==> src/rtl/regx_bank.sv <==
// regx_bank: keyed, write-protected 8-bit register bank with relock timeout and sticky status.
// Define REGX_BANK_SHADOW_EN to stage protected writes in shadows committed by upd.
module regx_bank #(
   parameter int         N_REG     = 16,
   parameter int         AW        = 6,
   parameter int         LOCK_BASE = 8,
   parameter logic [7:0] KEY0      = 8'h5a,
   parameter logic [7:0] KEY1      = 8'ha5,
   parameter int         TMO       = 255,
   parameter logic [7:0] UNREGX_D  = 8'hff
) (
   input  logic             clk,
   input  logic             rrst,
   input  logic             regx_r,
   input  logic             regx_w,
   input  logic [AW-1:0]    regx_addr,
   input  logic [7:0]       regx_wdat,
   output logic [7:0]       regx_rdat,
   output logic [N_REG*8-1:0] r_bank,
   input  logic             upd,
   input  logic [6:0]       sts_in,
   output logic             unlocked,
   output logic             err_wp
);
   typedef enum logic [1:0] {LOCK = 2'd0, KEY1W = 2'd1, UNLK = 2'd2} state_t;
   localparam logic [AW-1:0] A_KEY = AW'(N_REG);
   localparam logic [AW-1:0] A_STS = AW'(N_REG + 1);
   localparam logic [AW-1:0] A_LB  = AW'(LOCK_BASE);
   localparam logic [7:0]    TMO8  = 8'(TMO);
   state_t state, nxt;
   logic [7:0] cnt, nxt_cnt, sts, rd_val;
   logic [N_REG-1:0][7:0] bank;
   logic prot, viol, acc, wr_key, wr_sts;
   assign prot     = regx_addr >= A_LB && regx_addr < A_KEY;
   assign wr_key   = regx_w && regx_addr == A_KEY;
   assign wr_sts   = regx_w && regx_addr == A_STS;
   assign acc      = regx_w && prot && state == UNLK;
   assign viol     = regx_w && prot && state != UNLK;
   assign unlocked = state == UNLK;
   assign r_bank   = bank;
   always_ff @(posedge clk)
      if (rrst) begin
         state <= LOCK;
         cnt   <= '0;
      end else begin
         state <= nxt;
         cnt   <= nxt_cnt;
      end
   // counter is only meaningful in UNLK; reloaded on entry and on every accepted protected write
   always_comb begin
      nxt = state;
      unique case (state)
         LOCK:    nxt = (wr_key && regx_wdat == KEY0) ? KEY1W : LOCK;
         KEY1W:   nxt = !regx_w ? KEY1W : (wr_key && regx_wdat == KEY1) ? UNLK : LOCK;
         UNLK:    nxt = (wr_key || cnt == 8'd0) ? LOCK : UNLK;
         default: nxt = LOCK;
      endcase
      nxt_cnt = nxt != UNLK ? 8'd0 : (state != UNLK || acc) ? TMO8 : cnt - 8'd1;
   end
   always_comb begin
      rd_val = regx_addr == A_KEY ? {6'h0, state} : regx_addr == A_STS ? sts : UNREGX_D;
      for (int j = 0; j < N_REG; j++)
         if (regx_addr == AW'(j)) rd_val = bank[j];
   end
   always_ff @(posedge clk)
      if (rrst) begin
         sts       <= '0;
         err_wp    <= 1'b0;
         regx_rdat <= '0;
      end else begin
         sts    <= (sts & ~(wr_sts ? regx_wdat : 8'h00)) | {sts_in, viol};
         err_wp <= viol;
         if (regx_r) regx_rdat <= rd_val;
      end
   genvar i;
   for (i = 0; i < N_REG; i++) begin : g_reg
      localparam logic [AW-1:0] IA = AW'(i);
      if (i < LOCK_BASE) begin : g_open
         always_ff @(posedge clk)
            if (rrst) bank[i] <= '0;
            else if (regx_w && regx_addr == IA) bank[i] <= regx_wdat;
      end else begin : g_prot
`ifdef REGX_BANK_SHADOW_EN
         logic [7:0] shadow;
         // commit uses the pre-write shadow; a same-cycle write waits for the next upd
         always_ff @(posedge clk)
            if (rrst) begin
               shadow  <= '0;
               bank[i] <= '0;
            end else begin
               if (acc && regx_addr == IA) shadow <= regx_wdat;
               if (upd) bank[i] <= shadow;
            end
`else
         always_ff @(posedge clk)
            if (rrst) bank[i] <= '0;
            else if (acc && regx_addr == IA) bank[i] <= regx_wdat;
`endif
      end
   end
`ifndef REGX_BANK_SHADOW_EN
   logic unused_upd;
   assign unused_upd = upd;
`endif
endmodule

==> config.mk <==
export PLATFORM = asap7
export DESIGN_NAME = regx_bank
export DESIGN_NICKNAME = d
export VERILOG_FILES = /design/src/rtl/regx_bank.sv
export SDC_FILE = /design/constraint.sdc
export NUM_CORES = 1
export LEC_CHECK = 0
export BUFFER_PORTS_ARGS = -buffer_cell BUFx2_ASAP7_75t_R
export CAP_MARGIN = 25
export CORE_MARGIN = 0.5
export CORE_UTILIZATION = 35
export CORNER = TC
export CTS_CLUSTER_DIAMETER = 10
export DETAILED_ROUTE_END_ITERATION = 10
export GPL_TIMING_DRIVEN = 0
export MAX_ROUTING_LAYER = M5
export PLACE_DENSITY_LB_ADDON = 0.05
export SLEW_MARGIN = 20
export SYNTH_ARGS = -nofsm -noshare
export SYNTH_HDL_FRONTEND = slang
export SYNTH_SLANG_ARGS = --single-unit
export TNS_END_PERCENT = 1
==> constraint.sdc <==
# times in ps, capacitances in fF
create_clock -name clk -period 810 [get_ports clk]
set_input_delay 121.5 -clock clk [delete_from_list [all_inputs] [get_ports clk]]
set_output_delay 121.5 -clock clk [all_outputs]
set_load 10 [all_outputs]
==> asap7_excerpts/config.mk <==
# Excerpt of asap7/config.mk
# A value set with ?= is a default, which the design's own settings replace.
export DONT_USE_CELLS          = *x1p*_ASAP7* *xp*_ASAP7*
export DONT_USE_CELLS          += SDF* ICG*
export IO_PLACER_H             ?= M4
export IO_PLACER_V             ?= M5
export MIN_ROUTING_LAYER       ?= M2
export MIN_CLK_ROUTING_LAYER   ?= M4
export MAX_ROUTING_LAYER       ?= M7
==> asap7_excerpts/tech.lef <==
# Excerpt of asap7/lef/asap7_tech_1x_201209.lef
LAYER M2
  TYPE ROUTING ;
  DIRECTION HORIZONTAL ;
  WIDTH 0.018 ;
  PITCH 0.045 0.036 ;
END M2
LAYER M3
  TYPE ROUTING ;
  DIRECTION VERTICAL ;
  PITCH 0.036 ;
  WIDTH 0.018 ;
END M3
LAYER M4
  TYPE ROUTING ;
  DIRECTION HORIZONTAL ;
  PITCH 0.048 ;
  WIDTH 0.024 ;
END M4
LAYER M5
  TYPE ROUTING ;
  DIRECTION VERTICAL ;
  PITCH 0.048 ;
  WIDTH 0.024 ;
END M5
LAYER M6
  TYPE ROUTING ;
  DIRECTION HORIZONTAL ;
  PITCH 0.064 ;
  WIDTH 0.032 ;
END M6
LAYER M7
  TYPE ROUTING ;
  DIRECTION VERTICAL ;
  PITCH 0.064 ;
  WIDTH 0.032 ;
  TYPE ROUTING ;
  DIRECTION VERTICAL ;
END M7
# Excerpt of asap7/lef/asap7sc7p5t_28_R_1x_220121a.lef
SITE asap7sc7p5t
  CLASS CORE ;
  SIZE 0.054 BY 0.270 ;
END asap7sc7p5t
==> asap7_excerpts/setRC.tcl <==
# Excerpt of asap7/setRC.tcl
# Resistance in kohm and capacitance in fF, per um of wire. Final timing uses extracted values instead.
set_layer_rc -layer M2 -resistance 4.62311E-02 -capacitance 1.84542E-01
set_layer_rc -layer M3 -resistance 3.63251E-02 -capacitance 1.53955E-01
set_layer_rc -layer M4 -resistance 2.03083E-02 -capacitance 1.89434E-01
set_layer_rc -layer M5 -resistance 1.93005E-02 -capacitance 1.71593E-01
set_layer_rc -layer M6 -resistance 1.18619E-02 -capacitance 1.76146E-01
set_layer_rc -layer M7 -resistance 1.25311E-02 -capacitance 1.47030E-01
set_wire_rc -signal -resistance 3.23151E-02 -capacitance 1.73323E-01
set_wire_rc -clock -resistance 5.13971E-02 -capacitance 1.44549E-01
==> asap7_excerpts/cells.lib <==
/* Excerpt of the cell library that the flow read, with its values unchanged. Cells: for some kinds
   of gate, the type with the most instances after synthesis of run 1. It also covers part of the
   worst setup path after layout of run 1. Some of that path's arcs have their delay table, with
   only the index points near the path's slews and loads. All files have the units and conditions of
   the first. Everything else is left out. */
/* asap7/lib/NLDM/asap7sc7p5t_INVBUF_RVT_TT_nldm_220122.lib.gz */
library (asap7sc7p5t_INVBUF_RVT_TT_nldm_211120) {
  delay_model : table_lookup;
  capacitive_load_unit (1,ff);
  leakage_power_unit : "1pW";
  time_unit : "1ps";
  voltage_unit : "1V";
  nom_temperature : 25;
  nom_voltage : 0.7;
  operating_conditions (PVT_0P7V_25C) {
    process : 1;
    temperature : 25;
    voltage : 0.7;
  }
  lu_table_template (delay_template_7x7_x1) {
    variable_1 : input_net_transition;
    variable_2 : total_output_net_capacitance;
  }
  cell (BUFx2_ASAP7_75t_R) {
    area : 0.0729;
    pin (Y) {
      direction : output;
      function : "A";
      timing () {
        related_pin : "A";
        timing_sense : positive_unate;
        timing_type : combinational;
        cell_fall (delay_template_7x7_x1) {
          index_1 ("5, 10, 20");
          index_2 ("2.88, 5.76, 11.52");
          values ( \
            "21.5177, 26.7805, 36.4587", \
            "23.2247, 28.4881, 38.1668", \
            "26.8191, 32.0155, 41.7962" \
          );
        }
      }
    }
    pin (A) {
      direction : input;
      capacitance : 0.534279;
      rise_capacitance : 0.534279;
      fall_capacitance : 0.53423;
    }
  }
  cell (INVx1_ASAP7_75t_R) {
    area : 0.04374;
    leakage_power () {
      value : 51.1588;
    }
    pin (Y) {
      direction : output;
      function : "!A";
      timing () {
        related_pin : "A";
        timing_sense : negative_unate;
        timing_type : combinational;
        cell_fall (delay_template_7x7_x1) {
          index_1 ("10, 20, 40");
          index_2 ("0.72, 1.44, 2.88, 5.76");
          values ( \
            "7.71302, 10.1596, 14.8368, 24.1492", \
            "10.1061, 13.3743, 18.4017, 27.697", \
            "13.269, 17.8226, 24.5832, 35.049" \
          );
        }
      }
    }
    pin (A) {
      direction : input;
      capacitance : 0.619928;
      rise_capacitance : 0.619928;
      fall_capacitance : 0.619647;
    }
  }
}
/* asap7/lib/NLDM/asap7sc7p5t_OA_RVT_TT_nldm_211120.lib.gz */
library (asap7sc7p5t_OA_RVT_TT_nldm_211120) {
  cell (OA211x2_ASAP7_75t_R) {
    area : 0.11664;
    leakage_power () {
      value : 158.446;
    }
    pin (Y) {
      direction : output;
      function : "(A1 * B * C) + (A2 * B * C)";
    }
    pin (A1) {
      direction : input;
      capacitance : 0.488092;
      rise_capacitance : 0.483123;
      fall_capacitance : 0.488092;
    }
    pin (A2) {
      direction : input;
      capacitance : 0.516908;
      rise_capacitance : 0.516651;
      fall_capacitance : 0.516908;
    }
    pin (B) {
      direction : input;
      capacitance : 0.393812;
      rise_capacitance : 0.393812;
      fall_capacitance : 0.387549;
    }
    pin (C) {
      direction : input;
      capacitance : 0.404454;
      rise_capacitance : 0.404454;
      fall_capacitance : 0.395856;
    }
  }
}
/* asap7/lib/NLDM/asap7sc7p5t_SEQ_RVT_TT_nldm_220123.lib */
library (asap7sc7p5t_SEQ_RVT_TT_nldm_220123) {
  lu_table_template (delay_template_7x7) {
    variable_1 : input_net_transition;
    variable_2 : total_output_net_capacitance;
  }
  cell (DFFHQNx1_ASAP7_75t_R) {
    area : 0.2916;
    leakage_power () {
      value : 229.737;
    }
    pin (QN) {
      direction : output;
      function : "IQN";
      timing () {
        related_pin : "CLK";
        timing_sense : non_unate;
        timing_type : rising_edge;
        cell_rise (delay_template_7x7) {
          index_1 ("5, 10, 20");
          index_2 ("0.72, 1.44, 2.88");
          values ( \
            "46.8856, 51.7585, 59.6949", \
            "48.6113, 53.4897, 61.4278", \
            "51.8696, 56.7494, 64.6866" \
          );
        }
      }
    }
    pin (CLK) {
      direction : input;
      capacitance : 0.474736;
      rise_capacitance : 0.474467;
      fall_capacitance : 0.474736;
    }
    pin (D) {
      direction : input;
      capacitance : 0.558822;
      rise_capacitance : 0.558822;
      fall_capacitance : 0.555706;
    }
    ff (IQN,IQNN) {
      clocked_on : "CLK";
      next_state : "!D";
    }
  }
}
/* asap7/lib/NLDM/asap7sc7p5t_SIMPLE_RVT_TT_nldm_211120.lib.gz */
library (asap7sc7p5t_SIMPLE_RVT_TT_nldm_211120) {
  lu_table_template (delay_template_7x7_x1) {
    variable_1 : input_net_transition;
    variable_2 : total_output_net_capacitance;
  }
  cell (NAND2x1_ASAP7_75t_R) {
    area : 0.08748;
    pin (Y) {
      direction : output;
      function : "(!A) + (!B)";
      timing () {
        related_pin : "A";
        timing_sense : negative_unate;
        timing_type : combinational;
        cell_rise (delay_template_7x7_x1) {
          index_1 ("10, 20, 40, 80");
          index_2 ("1.44, 2.88");
          values ( \
            "15.154, 20.9162", \
            "18.7545, 24.5881", \
            "25.3203, 32.1452", \
            "34.8475, 43.9521" \
          );
        }
      }
    }
    pin (A) {
      direction : input;
      capacitance : 0.990183;
      rise_capacitance : 0.990183;
      fall_capacitance : 0.953971;
    }
    pin (B) {
      direction : input;
      capacitance : 0.990331;
      rise_capacitance : 0.988843;
      fall_capacitance : 0.990331;
    }
  }
}
Yosys cells after proc, flatten, opt, wreduce, memory -nomap -nowiden

Index checks and enable logic that the tools add are counted.

$add $sub $neg: 1
Mux-type cells: 25
Reduce and logical (&&, ||, !) cells: 30
Magnitude comparators: 2
Equal/unequal tests: 23
Bitwise operators: 3

Operator list:

| cell                                                              | count |
|---|---|
| two-way mux 8 bit                                                 | 20 |
| equality test 6 x 4 -> 1 bit, second input constant               | 8 |
| equality test 6 x 3 -> 1 bit, second input constant               | 4 |
| logical AND 1 bit                                                 | 24 |
| equality test 6 x 2 -> 1 bit, second input constant               | 2 |
| equality test 6 x 5 -> 1 bit, second input constant               | 2 |
| bitwise AND 8 bit                                                 | 1 |
| equality test 8 x 7 -> 1 bit, second input constant               | 1 |
| equality test 8 bit, second input constant                        | 1 |
| zero test 8 bit                                                   | 1 |
| NOT 8 bit                                                         | 1 |
| bitwise OR 8 bit                                                  | 1 |
| subtractor 8 x 1 -> 8 bit, second input constant                  | 1 |
| equality test 6 x 1 -> 1 bit, second input constant               | 1 |
| greater-or-equal comparator 6 x 4 -> 1 bit, second input constant | 1 |
| zero test 6 bit                                                   | 1 |
| less-than comparator 6 x 5 -> 1 bit, second input constant        | 1 |
| two-way mux 2 bit                                                 | 3 |
| one-hot mux 2 bit (3 select lines)                                | 1 |
| != test 2 bit, second input constant                              | 2 |
| equality test 2 x 1 -> 1 bit, second input constant               | 1 |
| equality test 2 bit, second input constant                        | 1 |
| zero test 2 bit                                                   | 1 |
| logical OR 1 bit                                                  | 2 |
| 2 further kinds                                                   | 2 |

Bits in registers: 155
Bits of input ports: 26
Logic and storage cells: 105
Output and inout bits: 138

Longest topological paths before layout

Gate-level depths: netlist of run 1.

Word-level depth: 19
Mapped depth: 10
Depth with buffers taken out: 7

Worst setup path after synthesis of run 1

No wires, ideal clock.

Path kind: in2reg
From: input regx_addr[4]
To: register regx_rdat[1]
Required time: 788.4 ps
Data arrival time: 377.8 ps
Slack: 410.6 ps
Setup time: 21.6 ps
Stages on the path: 9
Path buffers: 2
Cells stage by stage: BUFx6f > OR2x2 > OR4x1 > BUFx6f > OA211x2 > OA211x2 > OR4x1 > OA222x2 > OAI22x1

Longest elaborated chain between the ends: 19
Elaborated cells on any way between the ends: 36
Those cells by class: eq/ne: 17; mux: 18; reduce/logical: 1

Ends and longest elaborated chain:

| item                             | RTL line | text |
|---|---|---|
| start: declaration               | 16       | `input logic [AW-1:0] regx_addr,` |
| equality test 6 x 5 -> 1 bit     | 61       | `rd_val = regx_addr == A_KEY ? {6'h0, state} : regx_addr == A_STS ? sts : UNREGX_D;` |
| two-way mux 8 bit (2 in series)  | 61       |  |
| two-way mux 8 bit (15 in series) | 63       | `if (regx_addr == AW'(j)) rd_val = bank[j];` |
| two-way mux 8 bit *              | 63       |  |
| end signal: assignment           | 73       | `if (regx_r) regx_rdat <= rd_val;` |
| end: declaration                 | 18       | `output logic [7:0] regx_rdat,` |

Every way passes the cells marked *; elsewhere a longest branch is shown, timed or not.
A chain may end at the register's enable or synchronous reset.

Final worst setup path of run 1

From: register state[1]
To: output unlocked

Longest elaborated chain between the ends: 1

Ends and longest elaborated chain:

| item                     | RTL line | text |
|---|---|---|
| start: declaration       | 30       | `state_t state, nxt;` |
| start signal: assignment | 46       | `state <= nxt;` |
| equality test 2 bit      | 39       | `assign unlocked = state == UNLK;` |
| end: declaration         | 22       | `output logic unlocked,` |

Every way passes these cells.

The excerpt's cells in the synthesized netlist of run 1

Instances and area:

| cell type                     | count | total area (µm²) |
|---|---|---|
| DFFHQNx1                      | 155   | 45.198 |
| INVx1                         | 151   | 6.605 |
| OA211x2                       | 138   | 16.096 |
| BUFx2                         | 68    | 4.957 |
| NAND2x1                       | 44    | 3.849 |
| types not in the excerpt (27) | 314   | 32.688 |
| all cells                     | 870   | 109.394 |

Worst setup path after layout of run 1, arc by arc

Loads are pin plus wire capacitance. Wire resistance can move a delay away from a plain table lookup.

Path kind: reg2out
Launch clock arrival: 86.0 ps

Arc by arc:

| cell type | pins      | edge in and out | input wire delay (ps) | input slew (ps) | fanout | output load (fF) | cell delay (ps) | arrival at the output (ps) |
|---|---|---|---|---|---|---|---|---|
| DFFHQNx1  | CLK to QN | rise to rise    | 0.0                   | 18.9            | 1      | 0.63             | 50.9            | 136.9 |
| INVx1     | A to Y    | rise to fall    | 0.0                   | 16.7            | 5      | 4.60             | 22.5            | 159.5 |
| NAND2x1   | A to Y    | fall to rise    | 0.4                   | 35.4            | 4      | 2.49             | 28.5            | 188.4 |
| INVx1     | A to Y    | rise to fall    | 0.2                   | 34.0            | 2      | 1.20             | 15.1            | 203.7 |
| BUFx2     | A to Y    | fall to fall    | 0.1                   | 16.4            | 1      | 10.26            | 37.6            | 241.4 |

Data arrival time: 242.6 ps
Required time: 688.5 ps
Slack: 445.9 ps

==> key figures, run 1 <==
Power
  – Power consumption: 0.512 mW
  – Peak supply drop: 1220 µV
  – Pwr per Cell Area: 3920 mW/mm²
  – Pleak: 138 nW

Flow run
  – MaxCap Viol Count: 0

Layout
  – N_diodes: 0
  – Most common cell after layout, fill and taps aside: BUFx2
  – Nets: roughly 1100
  – Cell area after layout: approximately 130 µm²
  – Commonest cells after routing, fill and taps aside: BUFx2, DFFHQNx1, INVx1
  – Area grow syn2layout: 19.4%
  – Share of layout cells above drive strength 1: between 40% and 50%
  – Fin util: 42.3%

Clocking
  – Worst skew pair latency: between 80 and 90 ps
  – CTS H-tree lvls: 4
  – Clk sinks: 155
  – CTS tree: done
  – CTS clk-pin slew, worst paths: 19 ps
  – # resized after CTS: 0
  – CTS Hold Buffers Added: 0
  – Num CTS Buffers: 17
  – Max clock buf depth: 2
  – Post-CTS Setup Bufs: 0
  – Clk root buf: BUFx4

Yosys
  – Synth cell types: 32
  – Synthesized netlist cell count: 870
  – Syn_area_per_cell: 0.126 µm²
  – Sequential area share after synthesis: 41.3%
  – Post-synthesis async set-or-reset flop share: 0%
  – Seq cells post-synth: 155
  – Synthesized area: 109 µm²
  – Synth Net Count: 896
  – Prevailing post-synth register cell: DFFHQNx1
  – Yosys warnings: 1

STA
  – Setup violations, final: 0
  – Final hold vios: 0
  – Tcrit/Tclk final: between 40 and 50%
  – Worst slew pin tran: between 80 and 90 ps
  – Setup_tns: 0 ps
  – Max Clk Rate: 2.75 GHz
  – Final Skew: 5.75 ps
  – Rel. slew slack: around 75%
  – Post-route minimum period: 364 ps
  – RSZ-0062 raised after global routing: false
  – Pins Over Slew Limit: 0

Worst setup path
  – Worst Setup Start Kind: register
  – R2R Path End: r_bank[127]$_SDFFE_PP0P_
  – Worst R2R Start: state[1]$_SDFF_PP0_
  – Worst Reg-to-Reg Cells: 7
  – CP cell instances: INVx1 > NAND2x1 > INVx1 > BUFx2
  – Critical path type: register to output port
  – R2R setup slack: just under 500 ps
  – Arrival time at the worst endpoint: 243 ps
  – Critical Path Max Stage Delay: about 50 ps
  – Worst EP required: 689 ps
  – Critical Path Sink Type: output port
  – Worst Path Max Fanout: 5
  – Most used cell, CP: INVx1
  – Critical path's slowest cell: DFFHQNx1

Floorplan
  – Row count: 65
  – Die span in y: around 19 µm
  – Core region area: 309 µm²
  – Die X: 18.7 µm
  – Ports: 164
  – Die area: roughly 350 µm²
  – Initial core utilization: 35.4%

Detailed routing
  – Wire per inst: between 3 and 4 µm
  – DR vias/cell: 8.00
  – Antenna-violating nets left: 0
  – Routed WL: 3710 µm
  – DR iter-0 viols: 259
  – WL M4: 292 µm
  – Post-route M2 wirelength: 1650 µm
  – Via Count: between 9000 and 10000
  – Drt drc: 0
  – DRT Pass-1 Iters: 4
  – Routed wl M3: 1700 µm

Min path
  – Hold depth: 2
  – Hold Crit Start: sts_in[1]
  – Hold Path Class: input pin to register
  – Hold EP: sts[2]$_SDFF_PP0_

GRT
  – Largest net degree at the start of global routing: 17
  – Total track usage: 16.6%
  – Remaining Overflow, GRT: 0
  – First-pass GRT wire length: around 5200 µm
  – Vias in the first global route: 8262

Outcome
  – Status: finished, final reports clean

Place
  – Post-DP HPWL: between 2000 and 3000 µm
  – I/O Buffers: 150
  – Area after DPL: 124 µm²
  – Routability cong.: 0.647
worst max path at each step:
stage | startpoint | to | slack, ps
2_1_floorplan | regx_addr[4] | regx_rdat[1]$_SDFFE_PP0P_ | 411
3_3_place_gp | regx_addr[3] | regx_rdat[1]$_SDFFE_PP0P_ | 362
3_5_place_dp | regx_addr[3] | regx_rdat[1]$_SDFFE_PP0P_ | 365
4_1_cts | state[1]$_SDFF_PP0_ | unlocked | 443
5_1_grt | state[1]$_SDFF_PP0_ | unlocked | 431
6_report | state[1]$_SDFF_PP0_ | unlocked | 446
final cells by class:
cell class,count,area [µm²]
Timing Repair Buffer,150,10.9
Buffer,71,5.39
Inverter,152,6.66
Sequential cell,155,45.2
Clock inverter,8,1.39
Fill cell,1695,178
Tap cell,130,3.79
Multi-Input combinational cell,492,52.1
Clock buffer,24,5.15
cells by family after synthesis:
kind of cell / count (synthesis) / share of synthesized area (%)
buffers and inverters: 223 / 11.0
xor gates and xnor gates: 7 / 1.03
and+or+nand+nor: 125 / 10.4
DFF: 155 / 41.3
AOI/OAI and AO/OA: 360 / 36.2
cells in the mapped netlist (2+ instances only):
library cell	count	area, µm²
OA222x2	3	0.525
OAI22x1	2	0.292
BUFx2	68	4.96
NAND2x1	44	3.85
OA211x2	138	16.1
OR2x2	11	0.962
AO32x1	21	2.45
NOR2x1	5	0.437
AND2x2	19	1.66
AND3x1	13	1.14
XNOR2x2	7	1.12
AO21x1	125	10.9
AOI21x1	9	1.05
AOI211x1	2	0.350
AOI221x1	6	1.22
AND4x1	4	0.408
OR4x1	14	1.43
OA22x2	3	0.437
OR5x1	3	0.350
INVx1	151	6.60
OR3x1	10	0.875
AO222x2	2	0.350
AO221x1	19	2.77
BUFx6f	3	0.437
OA21x2	27	2.76
DFFHQNx1	155	45.2
report_power, final:
part	leakage [nW]	switching, mW	internal (mW)
sequential	34.0	0.00173	0.230
combinational	95.5	0.0293	0.0145
clock	8.65	0.0984	0.138
total	138	0.129	0.382
routing by layer:
| metal | track usage (%) | part of all wire (%) |
|---|---|---|
| M7 | - | 0 |
| M6 | - | 0 |
| M5 | 2.39 | 2.0 |
| M4 | 2.58 | 7.9 |
| M3 | 24.4 | 46 |
| M2 | 33.1 | 44 |
registers in the layout, indices dropped and copies added (netlist names):
signal,cells
err_wp,1
r_bank,128
regx_rdat,8
state,2
cnt,8
sts,8
worst max-delay path, delay by kind of cell (launching register included):
family                 cells  cell delay, ps
and+or+nand+nor            1              29
DFF                        1              51
buffers and inverters      3              75
stage by stage:
| step | hold WS [ps] | instances | worst slack, ps |
|---|---|---|---|
| 2_1_floorplan | 57.7 | 870 | 411 |
| 3_3_place_gp | 62.1 | 1150 | 362 |
| 3_5_place_dp | 62.5 | 1150 | 365 |
| 4_1_cts | 57.1 | 1182 | 443 |
| 5_1_grt | 54.9 | 1182 | 431 |
| 6_report | 58.7 | 1182 | 446 |
Note: power is estimated with default switching activity, not from simulation.
==> inputs of run 2 (changes only) <==
==> constraint.sdc (replaced) <==
# times in ps, capacitances in fF
create_clock -name clk -period 360 [get_ports clk]
set_input_delay 54 -clock clk [delete_from_list [all_inputs] [get_ports clk]]
set_output_delay 54 -clock clk [all_outputs]
set_load 10 [all_outputs]
==> run 2 against run 1 <==
Against the previous run: hold slack got worse by 51 ps; setup slack got worse by 400 ps; die area unchanged; register-to-register slack got worse by 450 ps; sequential share of layout area decreased by 0.13 points; power increased by 130%.
==> key figures, run 2 (same netlist as run 1, synthesis figures left out) <==
Outcome
  – Status: finished, final reports clean (unchanged)

Worst setup path
  – Worst Path Max Fanout: 10 (was 5)
  – Critical path type: register to register (was register to output port)
  – R2R setup slack: 41 ps (was 492 ps)
  – Critical Path Max Stage Delay: 51 ps (about the same)
  – Buffers plus inverters on the worst setup path: 3 (unchanged)
  – Worst EP required: 431 ps (was 689 ps)
  – Worst Setup Start Kind: register (unchanged)
  – Critical path's slowest cell: DFFHQNx1 (unchanged)
  – Critical Path Sink Type: register (was output port)
  – Arrival time at the worst endpoint: 390 ps (was 243 ps)
  – CP top delay family: simple AND/OR/NAND/NOR gates (was buffers and inverters)
  – CP cell instances: INVx1 > NAND2x1 > INVx1 > AND2x2 > BUFx2 > NAND2x1 > OA211x2 (was INVx1 > NAND2x1 > INVx1 > BUFx2)

Detailed routing
  – Wire per inst: 3.12 µm (was 3.14 µm)
  – DR iter-0 viols: 259 (unchanged)
  – Antenna-violating nets left: 0 (unchanged)
  – DRT Pass-1 Iters: 4 (unchanged)
  – Routed WL: 3710 µm (about the same)
  – Drt drc: 0 (unchanged)
  – DR vias/cell: 8.02 (was 8.00)
  – Via Count: 9538 (was 9456)

Layout
  – Share of layout cells above drive strength 1: 44.5% (was 44.1%)
  – Cell area after layout: 131 µm² (about the same)
  – FILL cells: 1699 (was 1695)
  – Fin util: 42.5% (was 42.3%)
  – Most common cell after layout, fill and taps aside: BUFx2 (unchanged)
  – N_diodes: 0 (unchanged)
  – Commonest cells after routing, fill and taps aside: BUFx2, DFFHQNx1, INVx1 (unchanged)
  – Max reg flops: 128 (unchanged)
  – Area grow syn2layout: 19.9% (was 19.4%)
  – Nets: 1072 (was 1065)

Clocking
  – Clk sinks: 155 (unchanged)
  – Num CTS Buffers: 17 (unchanged)
  – CTS clk-pin slew, worst paths: 19 ps (about the same)
  – Post-CTS Setup Bufs: 0 (unchanged)
  – Clk root buf: BUFx4 (unchanged)
  – CTS H-tree lvls: 4 (unchanged)
  – CTS tree: done (unchanged)
  – Max clock buf depth: 2 (unchanged)
  – Worst skew pair latency: 86 ps (about the same)
  – CTS Hold Buffers Added: 7 (was 0)
  – # resized after CTS: 0 (unchanged)

STA
  – RSZ-0062 raised after global routing: false (unchanged)
  – Fin Hold WS: 8.00 ps (was 58.7 ps)
  – Final hold vios: 0 (unchanged)
  – Final Skew: 5.91 ps (was 5.75 ps)
  – Tcrit/Tclk final: 88.5%
  – Setup violations, final: 0 (unchanged)
  – Setup_tns: 0 ps (unchanged)
  – Pins Over Slew Limit: 0 (unchanged)
  – Rel. slew slack: 74.1% (was 74.8%)
  – Post-route minimum period: between 300 and 400 ps
  – Worst slew pin tran: 82.8 ps (was 80.7 ps)
  – Max Clk Rate: 3.14 GHz

Min path
  – Hold Path Class: input pin to register (unchanged)

Floorplan
  – Initial core utilization: 35.4% (unchanged)
  – Ports: 164 (unchanged)
  – Die X: 18.7 µm (unchanged)
  – Row count: 65 (unchanged)
  – Core region area: 309 µm² (unchanged)
  – Die area: 349 µm² (unchanged)
  – Die span in y: 18.7 µm (unchanged)

Power
  – Peak supply drop: 2750 µV (was 1220 µV)
  – Pleak: 139 nW (was 138 nW)
  – Power consumption: 1.15 mW (was 0.512 mW)
  – Pwr per Cell Area: 8790 mW/mm² (was 3920 mW/mm²)

Place
  – Area after DPL: 124 µm² (unchanged)
  – I/O Buffers: 150 (unchanged)
  – Post-DP HPWL: 2720 µm (unchanged)
  – Routability cong.: 0.647 (unchanged)

Flow run
  – MaxCap Viol Count: 0 (unchanged)

GRT
  – First-pass GRT wire length: 5220 µm (was 5210 µm)
  – Largest net degree at the start of global routing: 17 (unchanged)
  – Remaining Overflow, GRT: 0 (unchanged)
  – Total track usage: 16.7% (was 16.6%)
  – Vias in the first global route: 8293 (was 8262)
[run 2: worst paths after layout]
| check | startpoint | endpoint | cells after the start |
|---|---|---|---|
| worst max-delay path | state[1]$_SDFF_PP0_ | r_bank[127]$_SDFFE_PP0P_ | 7 |
| worst min-delay path | sts_in[1] | sts[2]$_SDFF_PP0_ | 3 |
| worst max register to register | state[1]$_SDFF_PP0_ | r_bank[127]$_SDFFE_PP0P_ | 7 |
| worst min register to register | regx_rdat[2]$_SDFFE_PP0P_ | regx_rdat[2]$_SDFFE_PP0P_ | 1 |
[run 2: metrics by stage]
step                      worst slack [ps]  instances
final                                 41.3       1189
after CTS                             44.5       1189
after global placement               -20.2       1150
after global routing                  26.8       1189
after detailed placement             -17.5       1150
after floorplan                       28.1        870
[run 2: power by group]
group / switching (mW) / internal [mW] / leakage, nW / total [mW]
clock: 0.221 / 0.311 / 8.65 / 0.532
sequential: 0.00389 / 0.517 / 34.0 / 0.521
combinational: 0.0663 / 0.0337 / 96.0 / 0.100
[run 2: worst min-delay path, delay by kind of cell]
kind / cells / cell delay [ps]
buffers and inverters: 2 / 32
AO/OA/AOI/OAI: 1 / 22
[run 2: layer usage]
metal  wire length (µm)  vias up  GRT usage [%]  share of wire (%)
M3                 1700      614           24.4                 46
M1                    -     3436              -                  -
M5                   73        0           2.41                2.0
M4                  291      118           2.57                7.8
M2                 1650     5370           33.1                 44
M6                    0        0              -                  0
M7                    0        -              -                  0
[run 2: cell type report]
type / count / area (µm²) / area share (%)
clock inverter: 8 / 1.39 / 1.06
buffer: 71 / 5.39 / 4.11
sequential: 155 / 45.2 / 34.5
tap: 130 / 3.79 / 2.89
multi-input combinational: 492 / 52.1 / 39.8
clock buffer: 24 / 5.15 / 3.92
inverter: 152 / 6.66 / 5.08
timing repair buffer: 157 / 11.4 / 8.73
==> inputs of run 3 (changes only) <==
--- a/config.mk
+++ b/config.mk
@@ -7,6 +7,8 @@
 export LEC_CHECK = 0
 export BUFFER_PORTS_ARGS = -buffer_cell BUFx2_ASAP7_75t_R
 export CAP_MARGIN = 25
+export CELL_PAD_IN_SITES_DETAIL_PLACEMENT = 1
+export CELL_PAD_IN_SITES_GLOBAL_PLACEMENT = 2
 export CORE_MARGIN = 0.5
 export CORE_UTILIZATION = 35
 export CORNER = TC
==> run 3 against run 2 <==
Against the previous run: power grew 3.6%; non-clock buffer count unchanged; sequential share of layout area fell by 0.14 points; die area unchanged; highest routed layer unchanged.
==> key figures, run 3 (same netlist as run 1, synthesis figures left out) <==
STA
  – RSZ-0062 raised after global routing: false (unchanged)
  – Pins Over Slew Limit: 0 (unchanged)
  – Final hold vios: 0 (unchanged)
  – Setup violations, final: 0 (unchanged)
  – Max Clk Rate: 3.10 GHz (was 3.14 GHz)
  – Setup_tns: 0 ps (unchanged)
  – Worst slew pin tran: 80.3 ps (was 82.8 ps)
  – Fin Hold WS: 5.81 ps (was 8.00 ps)
  – Post-route minimum period: 322 ps (was 319 ps)
  – Tcrit/Tclk final: 89.5% (was 88.5%)
  – Final Skew: 6.57 ps (was 5.91 ps)
  – Rel. slew slack: 74.9% (was 74.1%)

Layout
  – N_diodes: 0 (unchanged)
  – FILL cells: 2009 (was 1699)
  – Share of layout cells above drive strength 1: 44.5% (unchanged)
  – Area grow syn2layout: 20.4% (was 19.9%)
  – Nets: 1072 (unchanged)
  – Commonest cells after routing, fill and taps aside: BUFx2, DFFHQNx1, INVx1 (unchanged)
  – Post-Layout Cell Count: 1189 (unchanged)
  – Max reg flops: 128 (unchanged)
  – Most common cell after layout, fill and taps aside: BUFx2 (unchanged)
  – Fin util: 42.6% (was 42.5%)

Worst setup path
  – Worst EP required: 432 ps (was 431 ps)
  – Arrival time at the worst endpoint: 394 ps (was 390 ps)
  – Worst R2R Start: state[1]$_SDFF_PP0_ (unchanged)
  – CP cell instances: INVx1 > NAND2x1 > INVx1 > AND2x2 > BUFx2 > NAND2x1 > OA211x2 (unchanged)
  – Worst Path Max Fanout: 10 (unchanged)
  – Worst Reg-to-Reg Cells: 7 (unchanged)
  – Critical path's slowest cell: DFFHQNx1 (unchanged)
  – R2R setup slack: 38 ps (was 41 ps)
  – Critical path type: register to register (unchanged)
  – Critical Path Sink Type: register (unchanged)
  – Critical Path Max Stage Delay: 51 ps (about the same)
  – Worst Setup Start Kind: register (unchanged)
  – R2R Path End: r_bank[122]$_SDFFE_PP0P_ (was r_bank[127]$_SDFFE_PP0P_)

GRT
  – M4 usage: 2.12% (was 2.57%)
  – First-pass GRT wire length: 5330 µm (was 5220 µm)
  – Busiest layer in global routing: M2 (unchanged)
  – Largest net degree at the start of global routing: 17 (unchanged)
  – M3 usage: 25.3% (was 24.4%)
  – M2 usage: 34.2% (was 33.1%)
  – Vias in the first global route: 8353 (was 8293)
  – Total track usage: 17.0% (was 16.7%)
  – Remaining Overflow, GRT: 0 (unchanged)

Place
  – Routability cong.: 0.645 (was 0.647)
  – Placed cell count: 1150 (unchanged)
  – I/O Buffers: 150 (unchanged)
  – Post-DP HPWL: 2820 µm (was 2720 µm)

Detailed routing
  – DRT Pass-1 Iters: 5 (was 4)
  – Antenna-violating nets left: 0 (unchanged)
  – DR iter-0 viols: 234 (was 259)
  – Via Count: 9609 (was 9538)
  – Routed WL: 3800 µm (was 3710 µm)
  – DR vias/cell: 8.08 (was 8.02)
  – Drt drc: 0 (unchanged)
  – Wire per inst: 3.19 µm (was 3.12 µm)

Floorplan
  – Ports: 164 (unchanged)
  – Die X: 18.7 µm (unchanged)
  – Die span in y: 18.7 µm (unchanged)
  – Core region area: 309 µm² (unchanged)
  – Initial core utilization: 35.4% (unchanged)
  – Row count: 65 (unchanged)
  – Die area: 349 µm² (unchanged)

Power
  – Power consumption: 1.19 mW (was 1.15 mW)
  – Peak supply drop: 3000 µV (was 2750 µV)
  – Pleak: 140 nW (was 139 nW)
  – Pwr per Cell Area: 9070 mW/mm² (was 8790 mW/mm²)

Clocking
  – CTS tree: done (unchanged)
  – Max clock buf depth: 2 (unchanged)
  – Post-CTS Setup Bufs: 0 (unchanged)
  – Clk sinks: 155 (unchanged)
  – Clk root buf: BUFx4 (unchanged)
  – Worst skew pair latency: 89 ps (was 86 ps)
  – CTS clk-pin slew, worst paths: 20 ps (was 19 ps)
  – CTS H-tree lvls: 4 (unchanged)
  – Num CTS Buffers: 17 (unchanged)

Flow run
  – MaxCap Viol Count: 0 (unchanged)

Min path
  – Hold EP: sts[2]$_SDFF_PP0_ (unchanged)
  – Hold depth: 3 (unchanged)
  – Hold Crit Start: sts_in[1] (unchanged)
  – Hold Path Class: input pin to register (unchanged)

Outcome
  – Status: finished, final reports clean (unchanged)
-- run 3: cell count changes in the layout (fill, tap and decap cells not counted) --
cell | previous run | this run
BUFx2 | 227 | 226
INVx3 | 4 | 0
INVx5 | 1 | 4
INVx8 | 0 | 1
BUFx24 | 3 | 4
-- run 3: stage by stage --
step                cell area, µm²  worst slack [ps]
floorplan                      109              28.1
global placement               124             -24.1
detailed placement             124             -21.6
CTS                            132              40.6
global route                   132              27.8
finish                         132              37.8
-- run 3: layout make-up --
class                      count  area, µm²  share of cell area [%]
clock buffer                  24       5.51                    4.19
sequential                   155       45.2                    34.3
buffer                        71       5.39                    4.10
clock inverter                 8       1.55                    1.17
timing repair buffer         157       11.4                    8.69
inverter                     152       6.66                    5.06
tap                          130       3.79                    2.88
multi-input combinational    492       52.1                    39.6
-- run 3: what timing repair did --
| action | 4_1_cts | 5_1_grt |
|---|---|---|
| hold endpoints to repair | 7 | 0 |
| hold buffers | 7 | 0 |
| setup endpoints to repair | 0 | 0 |
| resized for setup | 0 | 0 |
-- run 3: routing by layer --
layer	wire, µm	part of all wire [%]
M2	1700	45
M3	1760	46
M4	271	7.1
M5	70	1.8
M6	0	0
M7	0	0
-- run 3: worst max-delay path by stage --
stage                        startpoint                        end  slack [ps]  cells after the start
CTS                 state[1]$_SDFF_PP0_   r_bank[120]$_SDFFE_PP0P_          41                      7
global placement           regx_addr[3]  regx_rdat[1]$_SDFFE_PP0P_         -24                      8
detailed placement         regx_addr[3]  regx_rdat[1]$_SDFFE_PP0P_         -22                      8
finish              state[1]$_SDFF_PP0_   r_bank[122]$_SDFFE_PP0P_          38                      7
global route        state[1]$_SDFF_PP0_   r_bank[122]$_SDFFE_PP0P_          28                      7
floorplan                  regx_addr[4]  regx_rdat[1]$_SDFFE_PP0P_          28                      9
-- run 3: power by group --
part | internal, mW | switching [mW]
logic | 0.0337 | 0.0667
clock network | 0.340 | 0.234
registers | 0.516 | 0.00387
-- run 3: worst max-delay path, delay by kind of cell, from the launching register on --
family	cells	cell delay (ps)
and+or+nand+nor	3	119
DFF	1	51
AOI/OAI and AO/OA	1	39
buffers and inverters	3	88
